--- config.mk ---
export PLATFORM = asap7
export DESIGN_NAME = lcd_write_engine_flat
export DESIGN_NICKNAME = d
export VERILOG_FILES = /design/src/rtl/lcd_write_engine_pkg.sv /design/src/rtl/lcd_write_engine_if.sv /design/src/rtl/lcd_write_engine_sync_fifo.sv /design/src/rtl/lcd_write_engine.sv /design/src/flat_wrapper.sv
export SDC_FILE = /design/constraint.sdc
export NUM_CORES = 1
export LEC_CHECK = 0
export BUFFER_PORTS_ARGS = -buffer_cell BUFx4_ASAP7_75t_R
export CELL_PAD_IN_SITES_DETAIL_PLACEMENT = 2
export CELL_PAD_IN_SITES_GLOBAL_PLACEMENT = 2
export CORE_UTILIZATION = 41
export CORNER = WC
export DETAILED_ROUTE_END_ITERATION = 12
export GPL_TIMING_DRIVEN = 0
export PLACE_DENSITY = 0.83
export SYNTH_ARGS = -nofsm -noshare
export SYNTH_HDL_FRONTEND = slang
export SYNTH_SLANG_ARGS = --single-unit
--- constraint.sdc ---
# times in ps, capacitances in fF
create_clock -name clk -period 600 [get_ports clk]
set_input_delay 30 -clock clk [delete_from_list [all_inputs] [get_ports clk]]
set_output_delay 30 -clock clk [all_outputs]
set_load 0.5 [all_outputs]
--- src/rtl/lcd_write_engine_pkg.sv ---
// Shared types and constants for the buffered HD44780 write path.
package lcd_pkg;

  typedef enum logic [2:0] {ST_IDLE, ST_SETUP, ST_PULSE, ST_HOLD, ST_WAIT} state_t;

  localparam int DEF_FIFO_DEPTH = 4;
  localparam int DEF_SETUP      = 4;
  localparam int DEF_PULSE      = 12;
  localparam int DEF_HOLD       = 4;
  localparam int DEF_EXEC       = 2000;
  localparam int DEF_LONG_EXEC  = 80000;

  localparam int ENTRY_W = 9;

  typedef struct packed {
    logic       rs;
    logic [7:0] data;
  } entry_t;

  // Clear display (0x01) and return home (0x02/0x03) need the long execution wait
  localparam logic [7:0] CLR_HOME_MASK = 8'hFC;

  function automatic logic is_clr_home(entry_t e);
    return !e.rs && ((e.data & CLR_HOME_MASK) == 8'h00);
  endfunction

  function automatic int max2(int a, int b);
    return (a > b) ? a : b;
  endfunction

endpackage

--- src/rtl/lcd_write_engine_if.sv ---
// CPU-side write port of the LCD engine: store strobe plus status flags.
interface lcd_write_if;
  logic       wr_en;
  logic       wr_rs;
  logic [7:0] wr_data;
  logic       full;
  logic       busy;
  logic       overflow;

  modport master (output wr_en, wr_rs, wr_data, input full, busy, overflow);
  modport slave  (input wr_en, wr_rs, wr_data, output full, busy, overflow);
endinterface

--- src/rtl/lcd_write_engine_sync_fifo.sv ---
// Synchronous FIFO with registered flags; pushes while full are discarded.
module sync_fifo #(
  parameter int WIDTH = 9,
  parameter int DEPTH = 4
) (
  input  logic                       clk,
  input  logic                       rst_n,
  input  logic                       push,
  input  logic [WIDTH-1:0]           wdata,
  input  logic                       pop,
  output logic [WIDTH-1:0]           rdata,
  output logic [$clog2(DEPTH):0]     count,
  output logic [$clog2(DEPTH):0]     count_nxt,
  output logic                       full,
  output logic                       empty
);
  localparam int AW = $clog2(DEPTH);
  localparam int CW = AW + 1;

  logic [WIDTH-1:0] mem [DEPTH];
  logic [AW-1:0]    wr_ptr, rd_ptr;
  logic             do_push, do_pop;

  // Full check uses the registered count, so a same-cycle pop never frees a slot
  assign do_push = push && (count != CW'(DEPTH));
  assign do_pop  = pop && !empty;
  assign rdata   = mem[rd_ptr];

  always_comb begin
    count_nxt = count;
    if (do_push && !do_pop)      count_nxt = count + 1'b1;
    else if (!do_push && do_pop) count_nxt = count - 1'b1;
  end

  always_ff @(posedge clk or negedge rst_n) begin
    if (!rst_n) begin
      wr_ptr <= '0;
      rd_ptr <= '0;
      count  <= '0;
      full   <= 1'b0;
      empty  <= 1'b1;
    end else begin
      if (do_push) wr_ptr <= wr_ptr + 1'b1;
      if (do_pop)  rd_ptr <= rd_ptr + 1'b1;
      count <= count_nxt;
      full  <= (count_nxt == CW'(DEPTH));
      empty <= (count_nxt == '0);
    end
  end

  always_ff @(posedge clk) begin
    if (do_push) mem[wr_ptr] <= wdata;
  end
endmodule

--- src/rtl/lcd_write_engine.sv ---
// Buffered HD44780 write engine: FIFO of CPU stores replayed as timed LCD bus cycles.
// Optional LCD_LONG_EXEC_EN: clear/home commands wait LONG_EXEC_CYCLES instead of EXEC_CYCLES.
module lcd_write_engine
  import lcd_pkg::*;
#(
  parameter int FIFO_DEPTH   = DEF_FIFO_DEPTH,
  parameter int SETUP_CYCLES = DEF_SETUP,
  parameter int PULSE_CYCLES = DEF_PULSE,
  parameter int HOLD_CYCLES  = DEF_HOLD,
  parameter int EXEC_CYCLES  = DEF_EXEC
`ifdef LCD_LONG_EXEC_EN
  , parameter int LONG_EXEC_CYCLES = DEF_LONG_EXEC
`endif
) (
  input  logic         clk,
  input  logic         rst_n,
  lcd_write_if.slave   bus,
  output logic [7:0]   lcd_data,
  output logic         lcd_rs,
  output logic         lcd_rw,
  output logic         lcd_en
);
`ifdef LCD_LONG_EXEC_EN
  localparam int MAX_CYC = max2(max2(max2(SETUP_CYCLES, PULSE_CYCLES), max2(HOLD_CYCLES, EXEC_CYCLES)),
                                LONG_EXEC_CYCLES);
`else
  localparam int MAX_CYC = max2(max2(SETUP_CYCLES, PULSE_CYCLES), max2(HOLD_CYCLES, EXEC_CYCLES));
`endif
  localparam int CW  = $clog2(MAX_CYC + 1);
  localparam int FCW = $clog2(FIFO_DEPTH) + 1;

  state_t               state;
  logic [CW-1:0]        cnt;
  logic                 busy_q, ovf_q;
  logic                 fifo_full, fifo_empty, pop, idle_nxt;
  logic [ENTRY_W-1:0]   fifo_rdata;
  logic [FCW-1:0]       fifo_count, fifo_count_nxt;
  entry_t               head;

  sync_fifo #(.WIDTH(ENTRY_W), .DEPTH(FIFO_DEPTH)) u_fifo (
    .clk       (clk),
    .rst_n     (rst_n),
    .push      (bus.wr_en),
    .wdata     ({bus.wr_rs, bus.wr_data}),
    .pop       (pop),
    .rdata     (fifo_rdata),
    .count     (fifo_count),
    .count_nxt (fifo_count_nxt),
    .full      (fifo_full),
    .empty     (fifo_empty)
  );

  assign head         = entry_t'(fifo_rdata);
  assign pop          = (state == ST_IDLE) && !fifo_empty;
  assign idle_nxt     = ((state == ST_IDLE) && fifo_empty) || ((state == ST_WAIT) && (cnt == '0));
  assign lcd_rw       = 1'b0;
  assign bus.full     = fifo_full;
  assign bus.busy     = busy_q;
  assign bus.overflow = ovf_q;

  always_ff @(posedge clk or negedge rst_n) begin
    if (!rst_n) begin
      state    <= ST_IDLE;
      cnt      <= '0;
      lcd_data <= 8'h00;
      lcd_rs   <= 1'b0;
      lcd_en   <= 1'b0;
      busy_q   <= 1'b0;
      ovf_q    <= 1'b0;
    end else begin
      busy_q <= (fifo_count_nxt != '0) || !idle_nxt;
      if (bus.wr_en && fifo_full) ovf_q <= 1'b1;
      case (state)
        ST_IDLE: if (!fifo_empty) begin
          lcd_data <= head.data;
          lcd_rs   <= head.rs;
          cnt      <= CW'(SETUP_CYCLES - 1);
          state    <= ST_SETUP;
        end
        ST_SETUP: if (cnt == '0) begin
          cnt    <= CW'(PULSE_CYCLES - 1);
          lcd_en <= 1'b1;
          state  <= ST_PULSE;
        end else cnt <= cnt - 1'b1;
        ST_PULSE: if (cnt == '0) begin
          cnt    <= CW'(HOLD_CYCLES - 1);
          lcd_en <= 1'b0;
          state  <= ST_HOLD;
        end else cnt <= cnt - 1'b1;
        ST_HOLD: if (cnt == '0) begin
`ifdef LCD_LONG_EXEC_EN
          cnt <= is_clr_home({lcd_rs, lcd_data}) ? CW'(LONG_EXEC_CYCLES - 1) : CW'(EXEC_CYCLES - 1);
`else
          cnt <= CW'(EXEC_CYCLES - 1);
`endif
          state <= ST_WAIT;
        end else cnt <= cnt - 1'b1;
        ST_WAIT: if (cnt == '0) state <= ST_IDLE;
                 else cnt <= cnt - 1'b1;
        default: state <= ST_IDLE;
      endcase
    end
  end
endmodule

--- src/flat_wrapper.sv ---
// flat-port wrapper written by rule: the top's interface ports become plain ports
module lcd_write_engine_flat import lcd_pkg::*;
#(
  parameter int FIFO_DEPTH   = DEF_FIFO_DEPTH,
  parameter int SETUP_CYCLES = DEF_SETUP,
  parameter int PULSE_CYCLES = DEF_PULSE,
  parameter int HOLD_CYCLES  = DEF_HOLD,
  parameter int EXEC_CYCLES  = DEF_EXEC

)
  (clk, rst_n, lcd_data, lcd_rs, lcd_rw, lcd_en, bus_wr_en, bus_wr_rs, bus_wr_data, bus_full, bus_busy, bus_overflow);
  lcd_write_if bus_i ();
  input  logic clk;
  input  logic rst_n;
  output logic [7:0] lcd_data;
  output logic lcd_rs;
  output logic lcd_rw;
  output logic lcd_en;
  input wire logic [$bits(bus_i.wr_en)-1:0] bus_wr_en;
  input wire logic [$bits(bus_i.wr_rs)-1:0] bus_wr_rs;
  input wire logic [$bits(bus_i.wr_data)-1:0] bus_wr_data;
  output wire logic [$bits(bus_i.full)-1:0] bus_full;
  output wire logic [$bits(bus_i.busy)-1:0] bus_busy;
  output wire logic [$bits(bus_i.overflow)-1:0] bus_overflow;
  assign bus_i.wr_en = bus_wr_en;
  assign bus_i.wr_rs = bus_wr_rs;
  assign bus_i.wr_data = bus_wr_data;
  assign bus_full = bus_i.full;
  assign bus_busy = bus_i.busy;
  assign bus_overflow = bus_i.overflow;
  lcd_write_engine #(.FIFO_DEPTH(FIFO_DEPTH), .SETUP_CYCLES(SETUP_CYCLES), .PULSE_CYCLES(PULSE_CYCLES), .HOLD_CYCLES(HOLD_CYCLES), .EXEC_CYCLES(EXEC_CYCLES)) u_core (.clk(clk), .rst_n(rst_n), .bus(bus_i), .lcd_data(lcd_data), .lcd_rs(lcd_rs), .lcd_rw(lcd_rw), .lcd_en(lcd_en));
endmodule
==> flow_summary_export.csv <==
group,metric,value,unit
outcome,status,"complete, no violations",
route,routedWlPerCell,1.96,µm
floorplanning,core_area,119,µm²
global_routing,grt.total_usage,8.11,%
yosys,async_flop_share,49.3,%
layout,layout.cells.non_filler,537,
floorplanning,start_util,42.2,%
yosys,syn_inst,368,
sta,setup_viol,0,
power,pwr-share-seq,43.5,%
yosys,synth_top_area_cell,"DFFASRHQNx1",
yosys,synth.top_cell.area_share,26.4,%
sta,hold_viol_final,0,
sta,min_period,505,ps
sta,fmax,1980,MHz
global_routing,grt_pass1_wl,1700,µm
sta,setup_slack,95.3,ps
route,drc,0,
floorplanning,rows,40,
placed_design,dpl.hpwl,710,µm
power,intPower,0.359,mW
layout,antennaDiodeCount,0,
floorplanning,die_w,13.1,µm
placed_design,pre_cts_slack,97.8,ps
yosys,synth_warnings,1,
global_routing,grt_overflow,0,
placed_design,postPlaceCellArea,56.5,µm²
cts,cts.sinks,71,
cts,cts-resized-gates,0,
yosys,ys.flop_type,"DFFHQNx1",
cts,cts_buffers,9,
cts,clkTransAtPathRegs,32,ps
global_routing,grt_start_max_net_pins,35,
power,switching_share,34.1,%
sta,post-route-period-util,84.1,%
yosys,synth-seq-cells,71,
layout,fin_util,49.7,%
layout,fin_nets,464,
route,initialDrtViolationCount,87,
worst_setup_path,critPathRequiredTime,669,ps
layout,finish.instance_area,59.1,µm²
worst_setup_path,cp_max_fo,10,
floorplanning,die_y,13.1,µm
power,power.leakage,616,nW
yosys,synth_adder_area_share,0,%
yosys,synth.area.top_cells,"DFFASRHQNx1, DFFHQNx1, AO21x1",
yosys,synth_cell_type_count,27,
power,p_clk_share,12.6,%
sta,rsz0062_at_grt,"false",
placed_design,io_buffers,24,
cts,clk_latency,90,ps
floorplanning,die_area,171,µm²
route,dr_total_vias,3415,
yosys,syn_area,50.2,µm²
yosys,synth_xor_area_share,2.24,%
worst_setup_path,crit_type,"reg2reg",
cts,cts_root_buf,"BUFx4",
sta,fin_skew,5.68,ps
yosys,yosysMostFrequentCell,"INVx1",
yosys,ys_seq_area_share,47.3,%
yosys,synth_compound_area_share,21.6,%
sta,tightest_slew,236,ps
yosys,yosys.area_share.simple,20.6,%
cts,clockBufferDepth,2,
worst_setup_path,end_kind,"register",
yosys,avgSynthCellArea,0.136,µm²
sta,relSlewSlack,26.4,%
power,p_per_area,9230,nW/µm²
cts,cts_tree,"done",
sta,slew_viol_final,0,
worst_setup_path,crit_arrival,574,ps
power,p_switching,0.186,mW
job,maxCapViolCount,0,
layout,syn_to_final_growth,17.7,%
power,vdd_drop_max,0.00463,V
sta,fin_tns_setup,0,ps
route,ant_nets,0,
placed_design,gp_congestion,0.500,
hold_path,min_path_type,"in2reg",
global_routing,grt_pass1_vias,3428,
worst_setup_path,start_kind,"register",
route,vias_per_cell,6.36,
cts,h-tree-depth,3,
placed_design,dp_cells,506,
route,firstDrtPassIters,3,
floorplanning,pin_count,26,
yosys,synth_commonest_cells,"INVx1, AO21x1, NOR2x1",
layout,drive_above_1_share,30.2,%
power,p_comb_share,43.9,%
yosys,synth_comb_area_leader,"compound AO/OA/AOI/OAI gates",
layout,fillers,807,
route,routed_wl,1050,µm
-- worst paths after layout --
| path | from | endpoint | slack (ps) | cells past startpoint |
|---|---|---|---|---|
| setup reg to reg | u_core.u_fifo.count[1] | u_core.u_fifo.mem[3][1] | 95 | 7 |
| min in group asynchronous | rst_n | u_core.u_fifo.empty | 21 | 5 |
| hold reg to reg | u_core.cnt[6] | u_core.cnt[6] | 84 | 1 |
| max in group asynchronous | rst_n | u_core.lcd_data[4] | 458 | 5 |
| setup / recovery | u_core.u_fifo.count[1] | u_core.u_fifo.mem[3][1] | 95 | 7 |
| hold / removal | bus_wr_en | u_core.bus.overflow | 8 | 3 |
-- state kept, by name, summed over array words and instances (netlist names) --
| register | flops |
|---|---|
| u_core.cnt | 11 |
| u_core.u_fifo.wr_ptr | 2 |
| u_core.lcd_rs | 1 |
| u_core.lcd_data | 8 |
| u_core.u_fifo.mem | 36 |
| u_core.lcd_en | 1 |
| u_core.u_fifo.full | 1 |
| u_core.bus.overflow | 1 |
| u_core.state | 3 |
| u_core.u_fifo.empty | 1 |
| u_core.u_fifo.count | 3 |
| u_core.bus.busy | 1 |
| u_core.u_fifo.rd_ptr | 2 |
-- power by group through the flow --
stage               logic [mW]  clock network [mW]  registers, mW
global placement         0.233                   0          0.239
CTS                      0.241              0.0697          0.237
finish                   0.240              0.0685          0.237
floorplan                0.198                   0          0.235
global route             0.254              0.0729          0.241
detailed placement       0.238                   0          0.241
-- stage by stage --
step | total power [mW] | hold WS [ps]
2_1_floorplan | 0.433 | -12.8
3_3_place_gp | 0.473 | 65.5
3_5_place_dp | 0.479 | 66.2
4_1_cts | 0.548 | 4.36
5_1_grt | 0.568 | 2.88
6_report | 0.545 | 7.89
-- layout by cell type, fill, tap and decap left out --
| cell type | netlist | final |
|---|---|---|
| BUFx2 | 19 | 36 |
| AOI211x1 | 4 | 4 |
| AND4x1 | 5 | 5 |
| AO21x1 | 38 | 38 |
| NOR3x1 | 2 | 2 |
| OA21x2 | 22 | 22 |
| OR4x1 | 1 | 1 |
| INVx1 | 51 | 52 |
| BUFx4f | 0 | 2 |
| AOI21x1 | 2 | 2 |
| OR2x2 | 3 | 3 |
| OAI22x1 | 7 | 7 |
| OA211x2 | 17 | 17 |
| AND5x1 | 1 | 1 |
| OR5x1 | 1 | 1 |
| OR3x1 | 13 | 13 |
| AO221x1 | 5 | 5 |
| DFFHQNx1 | 36 | 36 |
| DFFASRHQNx1 | 35 | 35 |
| OAI21x1 | 5 | 5 |
| TIEHIx1 | 1 | 35 |
| BUFx4 | 0 | 35 |
| TIELOx1 | 1 | 1 |
| BUFx6f | 3 | 3 |
| XNOR2x2 | 7 | 7 |
| NOR2x1 | 38 | 38 |
| NAND2x1 | 25 | 25 |
| AND2x2 | 13 | 13 |
| AND3x1 | 13 | 13 |
-- repair_timing --
action | in CTS | in global routing
endpoints found under the hold margin | 71 | 0
hold buffers | 15 | 0
setup buffers | 0 | 0
-- cell families (layout without fill, tap and decap cells) --
group,count (synthesis),after routing
buffers and inverters,73,128
XOR/XNOR,7,7
flip-flops,71,71
other,2,36
AND/OR/NAND/NOR,115,115
AO/OA/AOI/OAI,100,100
-- final cells by class --
type | count | area [µm²] | share of cell area [%]
tie cells | 36 | 1.57 | 2.66
repair buffers | 39 | 3.54 | 5.99
plain buffers | 22 | 1.82 | 3.08
clock inverters | 1 | 0.0437 | 0.0740
clock buffers | 15 | 1.50 | 2.54
well taps | 80 | 2.33 | 3.95
multi-input cells | 222 | 22.3 | 37.7
flip-flops and latches | 71 | 23.8 | 40.2
inverters | 51 | 2.23 | 3.77
-- layer usage --
metal  wire length, µm  global-route usage [%]  share of wire, %
M2                 410                    17.4                39
M3                 561                    17.7                53
M4                  60                    2.17               5.7
M5                  22                    2.09               2.1
M6                   0                       0                 0
M7                   0                       0                 0
-- critical path, stage by stage, from the launching register on --
cell and delay (ps):
DFFASRHQNx1 129, NAND2x1 37, OA21x2 37, BUFx2 46
AND3x1 43, BUFx2 69, BUFx2 79, AO21x1 41
Note: power is estimated with default switching activity, not from simulation.
